File: config.mk
export PLATFORM = ihp-sg13g2
export DESIGN_NAME = wb_stage
export DESIGN_NICKNAME = d
export VERILOG_FILES = /design/src/rtl/wb_stage_pkg.sv /design/src/rtl/wb_ld_align.sv /design/src/rtl/wb_stage.sv
export SDC_FILE = /design/constraint.sdc
export NUM_CORES = 1
export LEC_CHECK = 0
export BUFFER_PORTS_ARGS = -buffer_cell sg13g2_buf_4
export CAP_MARGIN = 20
export CORE_MARGIN = 18
export CORE_UTILIZATION = 42
export CTS_CLUSTER_DIAMETER = 200
export DETAILED_ROUTE_END_ITERATION = 8
export PLACE_DENSITY = 0.77
export SYNTH_ARGS = -nofsm -noshare
export SYNTH_HDL_FRONTEND = slang
export SYNTH_SLANG_ARGS = --single-unit
File: constraint.sdc
create_clock -name clk -period 2.47 [get_ports clk]
set_input_delay 0.494 -clock clk [delete_from_list [all_inputs] [get_ports clk]]
set_output_delay 0.494 -clock clk [all_outputs]
set_load 0.01 [all_outputs]
File: src/rtl/wb_stage_pkg.sv
// Shared CPU definitions: bus widths, active-low enable levels, load-op codes.
// No logic; constants only.
// Imported by the write-back stage and its load aligner.
package wb_stage_pkg;
    localparam int REG_ADDR_W  = 5;
    localparam int WORD_DATA_W = 32;

    // Active-low enable levels used by the register-file write port.
    localparam logic ENABLE_  = 1'b0;
    localparam logic DISABLE_ = 1'b1;

    // Load kinds carried from MEM.
    localparam logic [2:0] LD_NONE = 3'd0;
    localparam logic [2:0] LD_LW   = 3'd1;
    localparam logic [2:0] LD_LH   = 3'd2;
    localparam logic [2:0] LD_LHU  = 3'd3;
    localparam logic [2:0] LD_LB   = 3'd4;
    localparam logic [2:0] LD_LBU  = 3'd5;
endpackage

File: src/rtl/wb_ld_align.sv
// Big-endian load aligner: picks word/half/byte from the raw read word and extends it.
// Latency: purely combinational.
// Backpressure: none; the caller decides when the result is captured.
module wb_ld_align
    import wb_stage_pkg::*;
(
    input  logic [WORD_DATA_W-1:0] i_rd_data,
    input  logic [1:0]             i_offset,
    input  logic [2:0]             i_ld_op,
    output logic [WORD_DATA_W-1:0] o_data,
    output logic                   o_misalign
);
    logic [15:0] w_half;
    logic [7:0]  w_byte;

    // Offset 0 is the most significant byte/half of the bus word.
    always_comb begin
        w_half = i_offset[1] ? i_rd_data[15:0] : i_rd_data[31:16];
        case (i_offset)
            2'd0:    w_byte = i_rd_data[31:24];
            2'd1:    w_byte = i_rd_data[23:16];
            2'd2:    w_byte = i_rd_data[15:8];
            default: w_byte = i_rd_data[7:0];
        endcase
    end

    // Extension and alignment check per load kind; unknown codes give 0 and no fault.
    always_comb begin
        o_data     = '0;
        o_misalign = 1'b0;
        case (i_ld_op)
            LD_LW: begin
                o_data     = i_rd_data;
                o_misalign = (i_offset != 2'd0);
            end
            LD_LH: begin
                o_data     = {{16{w_half[15]}}, w_half};
                o_misalign = i_offset[0];
            end
            LD_LHU: begin
                o_data     = {16'h0000, w_half};
                o_misalign = i_offset[0];
            end
            LD_LB:   o_data = {{24{w_byte[7]}}, w_byte};
            LD_LBU:  o_data = {24'h000000, w_byte};
            default: o_data = '0;
        endcase
    end
endmodule

File: src/rtl/wb_stage.sv
// Write-back pipeline register feeding the GPR write port, plus forwarding copy and retire counter.
// Latency: 1 cycle from MEM inputs to all outputs; every output is registered.
// Backpressure: stall holds every register (counter included); flush kills the captured instruction.
module wb_stage
    import wb_stage_pkg::*;
#(
    parameter int R0_HARDWIRED = 0,
    parameter int CNT_W        = 32
) (
    input  logic                   clk,
    input  logic                   reset,
    input  logic                   stall,
    input  logic                   flush,
    input  logic                   mem_en,
    input  logic                   mem_gpr_we_,
    input  logic [REG_ADDR_W-1:0]  mem_dst_addr,
    input  logic [WORD_DATA_W-1:0] mem_out,
    input  logic [2:0]             mem_ld_op,
    input  logic [WORD_DATA_W-1:0] mem_rd_data,
    output logic                   gpr_we_,
    output logic [REG_ADDR_W-1:0]  gpr_wr_addr,
    output logic [WORD_DATA_W-1:0] gpr_wr_data,
    output logic                   fwd_en,
    output logic [REG_ADDR_W-1:0]  fwd_addr,
    output logic [WORD_DATA_W-1:0] fwd_data,
    output logic                   wb_misalign,
    output logic [CNT_W-1:0]       retired_cnt
);
    logic                   r_we_;
    logic [REG_ADDR_W-1:0]  r_addr;
    logic [WORD_DATA_W-1:0] r_data;
    logic                   r_misalign;
    logic [CNT_W-1:0]       r_cnt;

    logic [WORD_DATA_W-1:0] w_ld_data;
    logic                   w_ld_misalign;
    logic [WORD_DATA_W-1:0] w_result;
    logic                   w_r0_block;
    logic                   w_write_ok;

    wb_ld_align u_align (
        .i_rd_data  (mem_rd_data),
        .i_offset   (mem_out[1:0]),
        .i_ld_op    (mem_ld_op),
        .o_data     (w_ld_data),
        .o_misalign (w_ld_misalign)
    );

    // Result selection and write qualification for the instruction being captured.
    always_comb begin
        w_result   = (mem_ld_op == LD_NONE) ? mem_out : w_ld_data;
        w_r0_block = (R0_HARDWIRED != 0) && (mem_dst_addr == '0);
        w_write_ok = mem_en && (mem_gpr_we_ == ENABLE_) && !w_ld_misalign && !w_r0_block;
    end

    // Pipeline register and counter: reset > flush > stall > load.
    always_ff @(posedge clk) begin
        if (!reset) begin
            r_we_      <= DISABLE_;
            r_addr     <= '0;
            r_data     <= '0;
            r_misalign <= 1'b0;
            r_cnt      <= '0;
        end else if (flush) begin
            r_we_      <= DISABLE_;
            r_addr     <= '0;
            r_data     <= '0;
            r_misalign <= 1'b0;
        end else if (!stall) begin
            r_we_      <= w_write_ok ? ENABLE_ : DISABLE_;
            r_addr     <= mem_dst_addr;
            r_data     <= w_result;
            r_misalign <= mem_en && w_ld_misalign;
            if (mem_en) begin
                r_cnt <= r_cnt + {{(CNT_W-1){1'b0}}, 1'b1};
            end
        end
    end

    assign gpr_we_     = r_we_;
    assign gpr_wr_addr = r_addr;
    assign gpr_wr_data = r_data;
    assign fwd_en      = (r_we_ == ENABLE_);
    assign fwd_addr    = r_addr;
    assign fwd_data    = r_data;
    assign wb_misalign = r_misalign;
    assign retired_cnt = r_cnt;
endmodule

==> Word level (Yosys, flattened, before mapping) <==
Cells that the tools add are included.
{ "op_classes": {"mul": 0, "shifts": 0, "n_div": 0, "bitwise_logic": 5, "add_sub_neg": 1, "magnitude_cmp": 0, "mux": 6, "reduce_logical": 10, "eq_ne": 7} }
{ "ops": {"columns": ["operator", "count"], "rows": [
  ["32-bit case mux with 5 select lines", 1],
  ["32-bit by 1-bit adder with 32-bit output (second input constant)", 1],
  ["32-bit 2-to-1 mux", 1],
  ["8-bit case mux with 3 select lines", 1],
  ["16-bit 2-to-1 mux", 1],
  ["3-bit by 2-bit == test with 1-bit output (second input constant)", 2],
  ["3-bit == test (second input constant)", 2],
  ["1-bit NOT", 5],
  ["2-bit OR reduction", 2],
  ["3-bit by 1-bit == test with 1-bit output (second input constant)", 1],
  ["1-bit logical AND", 3],
  ["3-bit zero test", 1],
  ["3-bit AND reduction", 1],
  ["2-bit by 1-bit == test with 1-bit output (second input constant)", 1],
  ["2-bit == test (second input constant)", 1],
  ["2-bit zero test", 1],
  ["1-bit case mux with 2 select lines", 1],
  ["2-bit nonzero test", 1],
  ["1-bit zero test", 1],
  ["1-bit 2-to-1 mux", 1]
]} }
{ "word_totals": {"rom_bits": 0, "latchBits": 0, "reg_bits": 71, "mem_bits_rw": 0, "wordCells": 34, "out_inout_bits": 109, "mem_count": 0, "in_bits": 78} }

==> Depth between registers and ports, before layout <==
Gate-level depths: netlist of the first run.
{ "depth": {"depth_word": 6, "depth_mapped": 8, "mapped_depth_nobuf": 5} }

==> Hierarchy <==
Synthesis of the first run repeated with hierarchy kept, for this count alone.
{ "hier_totals": {"cells_unflattened": 534, "hier_area_um2": 8469.2} }
{ "by_module_without_submodules": {"columns": ["module", "seq_area_each_um2", "cells_per_inst", "area_per_inst_um2", "n_inst"], "rows": [
  ["wb_stage", 3478.2, 413, 7010.8, 1],
  ["wb_ld_align", 0.0, 121, 1458.4, 1]
]} }

==> Least setup slack after synthesis of the first run <==
Ideal clock, no wire load.
{ "synth_path": {"kind": "input port to flip-flop", "startpoint": "input stall", "endpoint": "register r_cnt[31], in the netlist retired_cnt[31]", "path_buffers": 2, "stages": 7, "path_slack_ps": 939, "arrival_ps": 1410, "setup_time_ps": 121, "required_time_ps": 2349, "path_cell_list": "buf_16 -> nand2b_2 -> nor4_2 -> buf_8 -> nand4_1 -> or4_1 -> a21oi_2"} }
{ "synth_via": {"elab_chain_cells": 2} }
{ "synth_rtl": {"columns": ["element", "line", "text"], "rows": [
  ["start, declared", "wb_stage.sv:12", "input logic stall,"],
  ["1-bit NOT (no line)", null, null],
  ["3-bit AND reduction (no line)", null, null],
  ["end signal, assigned", "wb_stage.sv:75", "r_cnt <= r_cnt + {{(CNT_W-1){1'b0}}, 1'b1};"],
  ["end, declared", "wb_stage.sv:33", "logic [CNT_W-1:0] r_cnt;"]
]} }
No other way between the ends.
A chain may end at the register's enable or synchronous reset.

==> Worst setup path in the final report of the first run <==
{ "layout_path": {"startpoint": "input stall", "endpoint": "register r_cnt[26], in the netlist retired_cnt[26]"} }
Same word-level chain as after synthesis.

==> results by group, run 1 <==
Yosys
  • Mapped Cells: 466
  • Syn_area_per_cell: 16.0 µm²
  • Yosys reg bits: 71
  • Mapped Area: 7440 µm²
  • Sequential fraction of the synthesis area: 46.7%
  • Yosys synthesis warning count: 1
  • Yosys cell types: 37
  • Yosys top cell by area: dfrbpq_1
  • Synth top area share: 46.7%
  • Main area contributors after synthesis: dfrbpq_1 (47%), a221oi_1 (7.2%), buf_1 (5.6%), xor2_1 (3.9%), a21oi_1 (3.7%)

Power and ir drop
  • Leak: 0.479 µW
  • Pwr/cell area: 251 nW/µm²
  • Comb pwr share: 10.5%
  • VDD IR max: 3620 µV
  • Switching share of total power: 17.3%
  • Proportion of power drawn by the clock network: 30.3%
  • Net Switching: 466 µW
  • Internal Dissipation: 2230 µW
  • Sequential share of power: 59.2%

Route
  • Via-to-Cell Ratio: 5.56
  • Metal4 Routed Length: 711 µm
  • DRT Metal2 WL: 10,200 µm
  • Routed wire length: 19,600 µm
  • Routed wl Metal3: 8650 µm
  • Drt pass-1 iters: 4
  • Drt wl/cell: 27.5 µm
  • ANT nets after route: 0
  • Total vias in the final route: 3,964
  • Drc violations: 0
  • Iteration-0 DRC Markers: 288

Cells and area
  • Area growth syn-to-layout: 44.4%
  • Most common cell after layout, fill and taps aside: buf_4
  • Fillcell total: 857
  • Share of layout cells above drive strength 1: 29.5%
  • # diodes: 0
  • Design Area, Final: 10,800 µm²
  • Final net count: 784
  • Most frequent cells in the layout: buf_4 (187), dfrbpq_1 (71), tiehi (71)

Global routing
  • Vias in the first global route: 4,172
  • First-pass GRT wire length: 29,500 µm
  • Pin count of the biggest net entering global routing: 17
  • Initial antenna violation count: 0
  • GRT overflow: 0
  • Overall Global Routing Usage: 9.23%

Placed design
  • DP HPWL: 16,800 µm
  • IO Port Bufs: 186
  • Dpl cell area: 10,300 µm²
  • Gpl congestion: 0.544

Clocking
  • Total CTS buffers: 17
  • TritonCTS Sinks: 71
  • H-tree depth: 4
  • Post_cts resized: 0
  • Post-CTS Setup Inserts: 0
  • Clk root buf: buf_4
  • CTS tree: done
  • Max Root-Sink Buffers: 2
  • Worst skew pair latency: 0.33 ns
  • Post-CTS Hold Buffers: 0
  • Reg clk slew, reported paths: 0.03 ns

STA
  • Max Clock Freq: 0.628 GHz
  • Final Hold Fails: 0
  • Max-slew violations: 0
  • Crit path time final: 1.59 ns
  • Total negative setup slack: 0 ns
  • Final setup viols: 0
  • Slew HR: 85.9%
  • Final Cycle Share: 64.5%
  • RSZ-0062 raised after global routing: no
  • Max-fanout violation count: 1
  • Slew @ Worst Pin: 0.353 ns
  • Max Clock Skew: 0.00293 ns

Floorplanning
  • Core ar.: 17,000 µm²
  • N_taps: 0
  • Num ports: 187
  • Die height: 169 µm
  • Die width: 169 µm
  • # rows: 34
  • Initial Util: 43.7%
  • Die area: 28,600 µm²

Worst setup path
  • Worst EP arrival: 1.79 ns
  • Setup Crit Path Kind: primary input to flip-flop
  • Reg-to-reg slack, setup: 0.89 ns
  • Critical-path cell list: buf_4, nand2b_2, nor4_2, nand4_1, buf_1, or3_1, a21oi_1
  • Crit path required time: 2.66 ns
  • Startpoint Class: primary input
  • Crit Path Max Fanout: 8
  • CP endpoint kind: flip-flop
  • CP max-delay cell: nand4_1
  • CP max stage delay: 0.32 ns

Job
  • Maxcap violations: 0

Hold path
  • Worst hold path class: flip-flop to flip-flop

Outcome
  • Failing checks: max-fanout violations
  • Status: complete, but fails checks
-- area by class of cell --
cell class / count / area, µm² / area share [%]
flip-flops and latches: 71 / 3480 / 32.4
clock buffers: 17 / 392 / 3.65
clock inverters: 9 / 49.0 / 0.456
repair buffers: 220 / 2950 / 27.4
tie cells: 71 / 515 / 4.79
multi-input cells: 287 / 3160 / 29.4
inverters: 38 / 207 / 1.92
-- cells by family (layout without fill, tap and decap cells) --
logic type	count (synthesis)	in the layout	share of synthesized area, %
flip-flops	71	71	46.7
XOR/XNOR	24	24	4.68
multiplexers	9	9	3.00
AND/OR/NAND/NOR	145	145	18.0
other	1	71	0.0975
buffers and inverters	107	284	10.7
AO/OA/AOI/OAI	109	109	16.8
-- path summary, 6_finish.rpt --
path	to	cells past startpoint	from
hold reg to reg	fwd_addr[4]	2	fwd_addr[4]
setup reg to reg	retired_cnt[26]	6	retired_cnt[4]
setup / recovery	retired_cnt[26]	7	stall
hold / removal	fwd_addr[4]	2	fwd_addr[4]
-- power by group through the flow --
stage          logic [µW]  registers [µW]  clock network (µW)
2_1_floorplan         126            1610                   0
3_3_place_gp          275            1610                   0
3_5_place_dp          280            1610                   0
4_1_cts               281            1600                 835
5_1_grt               305            1600                 884
6_report              283            1600                 817
-- metrics by stage --
step / cells / utilization, % / total power (µW) / setup WS, ns / hold slack [ns]
floorplan: 536 / - / 1740 / 0.939 / 0.309
global placement: 687 / 60.5 / 1890 / 0.622 / 0.312
detailed placement: 687 / 60.5 / 1890 / 0.572 / 0.321
CTS: 713 / 63.1 / 2710 / 0.893 / 0.328
global route: 713 / 63.1 / 2790 / 0.711 / 0.320
finish: 713 / 63.1 / 2700 / 0.877 / 0.328
-- state kept, by name, summed over array words and instances, names as in the netlist --
| signal | cells |
|---|---|
| wb_misalign | 1 |
| gpr_we_ | 1 |
| fwd_addr | 5 |
| fwd_data | 32 |
| retired_cnt | 32 |
-- metal layers --
metal	global-route usage [%]	share of wire [%]	vias to the layer above
Metal1	-	-	2074
Metal2	23.5	52	1803
Metal3	14.1	44	87
Metal4	0.478	3.6	0
Metal5	0	0	-
-- cell usage after synthesis --
cell type   n
mux4_1      3
nor2_2      1
nand2b_1   14
nor3_2      1
a21o_1      5
buf_16      1
nor2_1     29
o21ai_1    18
mux2_1      6
nor4_2      1
and3_1      2
nor3_1      8
xor2_1     20
buf_1      57
nor2b_2     1
dfrbpq_1   71
nand3b_1    3
a22oi_1    17
tiehi       1
a21oi_1    30
buf_2       7
and4_1      3
or3_1       6
or2_1       2
nand2_1    22
nand4_1    14
or4_1       1
nor2b_1    12
and2_1     12
nand2b_2    1
a21oi_2     2
xnor2_1     4
buf_8       1
inv_1      38
a221oi_1   37
nand3_1    12
buf_4       3
-- worst max-delay path, delay by kind of cell --
kind / cells / cell delay (ns)
compound gates: 1 / 0.10
buf+inv: 2 / 0.28
simple gates: 4 / 0.90
No activity file was read; power rests on OpenSTA's default activity.
==> run 2: changes to the inputs <==
ABC_AREA = 1   (was default)
PLACE_DENSITY = 0.78   (was 0.77)
clock period = 1.5 ns   (was 2.47 ns; I/O delays follow)
==> results by group, run 2 <==
Hold path
  • Hold Startpoint: mem_dst_addr[4] (was fwd_addr[4])
  • Worst hold path class: primary input to flip-flop (was flip-flop to flip-flop)
  • Hold path cells: 3 (was 2)
  • Hold EP: fwd_addr[4] (unchanged)

Yosys
  • Yosys reg bits: 71 (unchanged)
  • Mapped Area: 7050 µm² (was 7440 µm²)
  • Syn_area_per_cell: 14.7 µm² (was 16.0 µm²)
  • Top_reg_cell synth: dfrbpq_1 (unchanged)
  • Yosys synthesis warning count: 1 (unchanged)
  • Yosys top cell by area: dfrbpq_1 (unchanged)
  • Largest family of logic cells by synthesized area: compound AO/OA/AOI/OAI gates (was simple AND/OR/NAND/NOR gates)
  • Commonest cells in the netlist: dfrbpq_1 (71), buf_1 (62), a21oi_1 (55) (was dfrbpq_1 (71), buf_1 (57), inv_1 (38))
  • Main area contributors after synthesis: dfrbpq_1 (49%), a21oi_1 (7.1%), o21ai_1 (6.8%), a221oi_1 (6.4%), buf_1 (6.4%) (was dfrbpq_1 (47%), a221oi_1 (7.2%), buf_1 (5.6%), xor2_1 (3.9%), a21oi_1 (3.7%))
  • Synth top area share: 49.4% (was 46.7%)
  • Mapped Cells: 479 (was 466)
  • Mux contribution to synthesized area: 1.03% (was 3.00%)
  • Xor-xnor portion of the synthesized cell area: 0.206% (was 4.68%)
  • Sequential fraction of the synthesis area: 49.4% (was 46.7%)
  • Count leader, synth: dfrbpq_1 (unchanged)
  • Yosys cell types: 27 (was 37)
  • Simple-gate share of the synthesized area: 18.3% (was 18.0%)
  • Compound-gate portion of the synthesized area: 21.0% (was 16.8%)

Cells and area
  • Fillcell total: 863 (was 857)
  • Area growth syn-to-layout: 50.3% (was 44.4%)
  • Core Util, Final: 63.8% (was 63.1%)
  • # diodes: 0 (unchanged)
  • Share of layout cells above drive strength 1: 29.6% (was 29.5%)
  • Most frequent cells in the layout: buf_4 (189), dfrbpq_1 (71), tiehi (71) (was buf_4 (187), dfrbpq_1 (71), tiehi (71))
  • Final net count: 814 (was 784)
  • Design Area, Final: 10,600 µm² (was 10,800 µm²)
  • Most common cell after layout, fill and taps aside: buf_4 (unchanged)

STA
  • Crit path time final: 1.34 ns
  • Slew @ Worst Pin: 0.269 ns (was 0.353 ns)
  • Total negative setup slack: 0 ns (unchanged)
  • Max Clock Freq: 0.747 GHz
  • Max-slew violations: 0 (unchanged)
  • Slew HR: 89.3% (was 85.9%)
  • Max Clock Skew: 0.00366 ns (was 0.00293 ns)
  • Post-Route Hold Slack: 0.142 ns (was 0.328 ns)
  • Final Hold Fails: 0 (unchanged)
  • Max-fanout violation count: 1 (unchanged)
  • PnR worst setup slack: 0.162 ns (was 0.877 ns)
  • Final setup viols: 0 (unchanged)
  • Final Cycle Share: 89.2%

Worst setup path
  • Setup Crit Path Kind: flip-flop to flip-flop (was primary input to flip-flop)
  • Crit path required time: 1.69 ns (was 2.66 ns)
  • Reg-to-reg slack, setup: 0.16 ns (was 0.89 ns)
  • Critical R2R Capture: retired_cnt[17] (was retired_cnt[26])
  • RR Startpoint: retired_cnt[0] (was retired_cnt[4])
  • R2r worst-path depth: 9 (was 6)
  • Crit Path Max Fanout: 4 (was 8)
  • Startpoint Class: flip-flop (was primary input)
  • Worst EP arrival: 1.53 ns (was 1.79 ns)
  • CP endpoint kind: flip-flop (unchanged)

Route
  • Drc violations: 0 (unchanged)
  • Routed wire length: 19,300 µm (was 19,600 µm)
  • Drt pass-1 iters: 5 (was 4)
  • ANT nets after route: 0 (unchanged)
  • Total vias in the final route: 4,080 (was 3,964)
  • Iteration-0 DRC Markers: 223 (was 288)
  • Drt wl/cell: 26.0 µm (was 27.5 µm)
  • Via-to-Cell Ratio: 5.49 (was 5.56)

Clocking
  • Reg clk slew, reported paths: 0.03 ns (about the same)
  • Max Root-Sink Buffers: 2 (unchanged)
  • Total CTS buffers: 17 (unchanged)
  • Post-CTS Hold Buffers: 0 (unchanged)
  • Clk root buf: buf_4 (unchanged)
  • CTS tree: done (unchanged)
  • H-tree depth: 4 (unchanged)
  • Worst skew pair latency: 0.33 ns (about the same)
  • TritonCTS Sinks: 71 (unchanged)

Placed design
  • IO Port Bufs: 186 (unchanged)
  • Gpl congestion: 0.519 (was 0.544)
  • Pre-CTS setup slack: 0.0325 ns (was 0.572 ns)
  • DP HPWL: 16,300 µm (was 16,800 µm)
  • Dpl cell area: 10,100 µm² (was 10,300 µm²)

Global routing
  • GRT overflow: 0 (unchanged)
  • Vias in the first global route: 4,088 (was 4,172)
  • Overall Global Routing Usage: 9.60% (was 9.23%)
  • Pin count of the biggest net entering global routing: 17 (unchanged)
  • First-pass GRT wire length: 29,000 µm (was 29,500 µm)
  • Initial antenna violation count: 0 (unchanged)

Floorplanning
  • Die width: 166 µm (was 169 µm)
  • Initial Util: 42.5% (was 43.7%)
  • Core ar.: 16,600 µm² (was 17,000 µm²)
  • Die height: 166 µm (was 169 µm)
  • Num ports: 187 (unchanged)
  • N_taps: 0 (unchanged)
  • # rows: 34 (unchanged)
  • Die area: 27,400 µm² (was 28,600 µm²)

Power and ir drop
  • Leak: 0.454 µW (was 0.479 µW)
  • VDD IR max: 4570 µV (was 3620 µV)
  • Pwr/cell area: 421 nW/µm² (was 251 nW/µm²)

Job
  • Maxcap violations: 0 (unchanged)

Outcome
  • Failing checks: max-fanout violations (unchanged)
  • Status: complete, but fails checks (unchanged)
## run 2: where the power goes
part	total, µW	switching [µW]	internal [µW]
Sequential	2630	26.1	2610
Combinational	459	223	236
Clock	1360	543	820
Total	4460	793	3660
## run 2: critical path: stages (launching register included)
cell and delay (ns):
dfrbpq_1 0.22, nand3_1 0.15, nor3_2 0.14, nand4_1 0.10
buf_1 0.13, nor2b_1 0.13, nand2_2 0.08, nor2b_1 0.12
nor2_1 0.06, nor3_1 0.09
## run 2: cell families (layout without fill, tap and decap cells)
logic type,after synthesis,after routing
flops,71,71
simple gates,151,151
other cells,1,71
mux,4,4
buf+inv,108,302
compound gates,143,143
xor+xnor,1,1
## run 2: layout make-up
class,count,area (µm²),share of cell area (%)
flip-flops and latches,71,3480,32.8
inverters,46,256,2.41
repair buffers,230,3040,28.7
multi-input cells,299,2870,27.1
tie cells,71,515,4.86
clock buffers,17,392,3.70
clock inverters,9,49.0,0.462
## run 2: metal layers
layer	GRT usage [%]	wire length [µm]	vias to the layer above	part of all wire [%]
Metal1	-	-	2130	-
Metal2	25.8	10500	1809	54
Metal3	13.8	7990	139	41
Metal4	0.135	832	2	4.3
Metal5	0	7	-	0.036
## run 2: worst max path at each step
stage,start,endpoint,slack (ns),cells after the start
final,retired_cnt[0],retired_cnt[17],0.16,9
after global routing,retired_cnt[5],retired_cnt[25],-0.01,9
after CTS,retired_cnt[5],retired_cnt[17],0.12,9
after detailed placement,stall,retired_cnt[25],0.03,11
after global placement,stall,fwd_data[15],0.09,8
after floorplan,flush,retired_cnt[20],0.12,9
## run 2: per-stage QoR
step / instances / total power (µW)
2_1_floorplan: 549 / 2840
3_3_place_gp: 716 / 3110
3_5_place_dp: 716 / 3110
4_1_cts: 742 / 4490
5_1_grt: 743 / 4610
6_report: 743 / 4460
## run 2: what timing repair did
action / 4_1_cts / 5_1_grt
gates resized for setup: 0 / 2
setup buffers: 0 / 1
endpoints found under the setup margin: 0 / 9
==> run 3: changes to the inputs <==
==> constraint.sdc (replaced) <==
create_clock -name clk -period 1.5 [get_ports clk]
set_input_delay 0.075 -clock clk [delete_from_list [all_inputs] [get_ports clk]]
set_output_delay 0.075 -clock clk [all_outputs]
set_load 0.01 [all_outputs]
==> results by group, run 3 (synthesized netlist as in run 2, its figures left out) <==
Outcome
  • Status: complete, but fails checks (unchanged)
  • Failing checks: max-fanout violations (unchanged)

Floorplanning
  • Die area: 27,400 µm² (unchanged)
  • Num ports: 187 (unchanged)
  • Core ar.: 16,600 µm² (unchanged)
  • Die height: 166 µm (unchanged)
  • Die width: 166 µm (unchanged)
  • # rows: 34 (unchanged)
  • N_taps: 0 (unchanged)
  • Initial Util: 42.5% (unchanged)

Cells and area
  • Final net count: 845 (was 814)
  • Area growth syn-to-layout: 58.3% (was 50.3%)
  • FF+latch area: 3480 µm² (unchanged)
  • Fillcell total: 822 (was 863)
  • # diodes: 0 (unchanged)
  • Multi-input logic area: 2870 µm² (unchanged)
  • Share of layout cells above drive strength 1: 28.7% (was 29.6%)
  • Most common cell after layout, fill and taps aside: buf_4 (unchanged)
  • Non-Filler Instances: 774 (was 743)
  • Most frequent cells in the layout: buf_4 (187), dfrbpq_1 (71), tiehi (71) (was buf_4 (189), dfrbpq_1 (71), tiehi (71))

Worst setup path
  • Critical path's most frequent cell: buf_1 (was nor2b_1)
  • Critical-path cell list: dlygate4sd3_1, buf_4, buf_1, buf_1, buf_1, a221oi_1, a21oi_1, dlygate4sd3_1 (was nand3_1, nor3_2, nand4_1, buf_1, nor2b_1, nand2_2, nor2b_1, nor2_1, nor3_1)
  • CP max stage delay: 0.39 ns (was 0.22 ns)
  • Setup Crit Path Kind: primary input to flip-flop (was flip-flop to flip-flop)
  • CP max-delay cell: dlygate4sd3_1 (was dfrbpq_1)
  • Startpoint Class: primary input (was flip-flop)
  • Crit Path Max Fanout: 8 (was 4)
  • CP endpoint kind: flip-flop (unchanged)
  • Worst EP arrival: 1.63 ns (was 1.53 ns)
  • Crit path required time: 1.71 ns (was 1.69 ns)

STA
  • Total negative setup slack: 0 ns (unchanged)
  • RSZ-0062 raised after global routing: no
  • Max Clock Skew: 0.00313 ns (was 0.00366 ns)
  • Final setup viols: 0 (unchanged)
  • Slew HR: 87.5% (was 89.3%)
  • Slew @ Worst Pin: 0.313 ns (was 0.269 ns)
  • Max-slew violations: 0 (unchanged)
  • Final Hold Fails: 0 (unchanged)
  • Crit path time final: 1.42 ns (was 1.34 ns)
  • PnR worst setup slack: 0.0835 ns (was 0.162 ns)
  • Max Clock Freq: 0.706 GHz (was 0.747 GHz)
  • Final Cycle Share: 94.4% (was 89.2%)
  • Max-fanout violation count: 1 (unchanged)

Placed design
  • DP HPWL: 16,500 µm (was 16,300 µm)
  • Pre-CTS setup slack: 0.174 ns (was 0.0325 ns)
  • IO Port Bufs: 186 (unchanged)
  • Placed cells: 712 (was 716)
  • Gpl congestion: 0.524 (was 0.519)

Power and ir drop
  • Pwr/cell area: 405 nW/µm² (was 421 nW/µm²)
  • VDD IR max: 4860 µV (was 4570 µV)
  • Leak: 0.433 µW (was 0.454 µW)

Clocking
  • CTS tree: done (unchanged)
  • Reg clk slew, reported paths: 0.03 ns (about the same)
  • H-tree depth: 4 (unchanged)
  • Total CTS buffers: 17 (unchanged)
  • TritonCTS Sinks: 71 (unchanged)
  • Max Root-Sink Buffers: 2 (unchanged)
  • Clk root buf: buf_4 (unchanged)
  • Worst skew pair latency: 0.33 ns (about the same)

Route
  • Drc violations: 0 (unchanged)
  • Drt pass-1 iters: 5 (unchanged)
  • Total vias in the final route: 4,260 (was 4,080)
  • Via-to-Cell Ratio: 5.50 (was 5.49)
  • Iteration-0 DRC Markers: 295 (was 223)
  • ANT nets after route: 0 (unchanged)
  • Drt wl/cell: 26.2 µm (was 26.0 µm)
  • Routed wire length: 20,300 µm (was 19,300 µm)

Global routing
  • Initial antenna violation count: 0 (unchanged)
  • Overall Global Routing Usage: 10.1% (was 9.60%)
  • Vias in the first global route: 4,329 (was 4,088)
  • Pin count of the biggest net entering global routing: 17 (unchanged)
  • GRT overflow: 0 (unchanged)
  • First-pass GRT wire length: 30,900 µm (was 29,000 µm)

Job
  • Maxcap violations: 0 (unchanged)

Hold path
  • Worst hold path class: primary input to flip-flop (unchanged)
## run 3: changes by cell type in the layout (fill, tap and decap cells not counted), sizes merged
cell / delta
buf: -4
dlygate4sd3: +35
## run 3: repair_timing
action                     in CTS  in global routing
hold endpoints to repair       27                  4
resized for setup               0                  2
setup endpoints to repair       0                 11
setup buffers                   0                  1
hold buffers                   30                  5
## run 3: layout make-up
type / count / area share (%)
inverter: 46 / 2.29
sequential: 71 / 31.2
multi-input combinational: 299 / 25.7
timing repair buffer: 261 / 32.3
clock inverter: 9 / 0.439
tie: 71 / 4.62
clock buffer: 17 / 3.51
## run 3: report_power, final
part,internal [µW],switching [µW]
Clock,820,539
Sequential,2610,26.5
Combinational,287,238
Total,3720,804
## run 3: layer usage
metal,GRT usage [%],vias up,wire [µm]
Metal5,0,-,0
Metal2,27.6,1962,11400
Metal3,14.4,115,8190
Metal1,-,2183,-
Metal4,0.101,0,648
## run 3: stage by stage
stage / area (µm²) / total power [µW] / hold WS, ns / util, %
detailed placement: 10100 / 3110 / 0.248 / 61.0
floorplan: 7560 / 2840 / 0.179 / -
CTS: 11100 / 4540 / 0.000441 / 66.6
global route: 11200 / 4690 / -0.0000744 / 67.2
global placement: 10100 / 3110 / 0.245 / 61.0
finish: 11200 / 4520 / 0.0135 / 67.2
## run 3: path summary, 6_finish.rpt
| path | slack, ns | from | depth (start not counted) | to |
|---|---|---|---|---|
| max reg2reg | 0.20 | retired_cnt[1] | 9 | retired_cnt[25] |
| min | 0.01 | mem_rd_data[15] | 3 | fwd_data[15] |
| max | 0.08 | stall | 8 | fwd_data[27] |
| min reg2reg | 0.31 | wb_misalign | 2 | wb_misalign |
## run 3: worst max-delay path: cells and delay by family
kind,cells,cell delay [ns]
buf+inv,6,1.30
compound gates,2,0.25
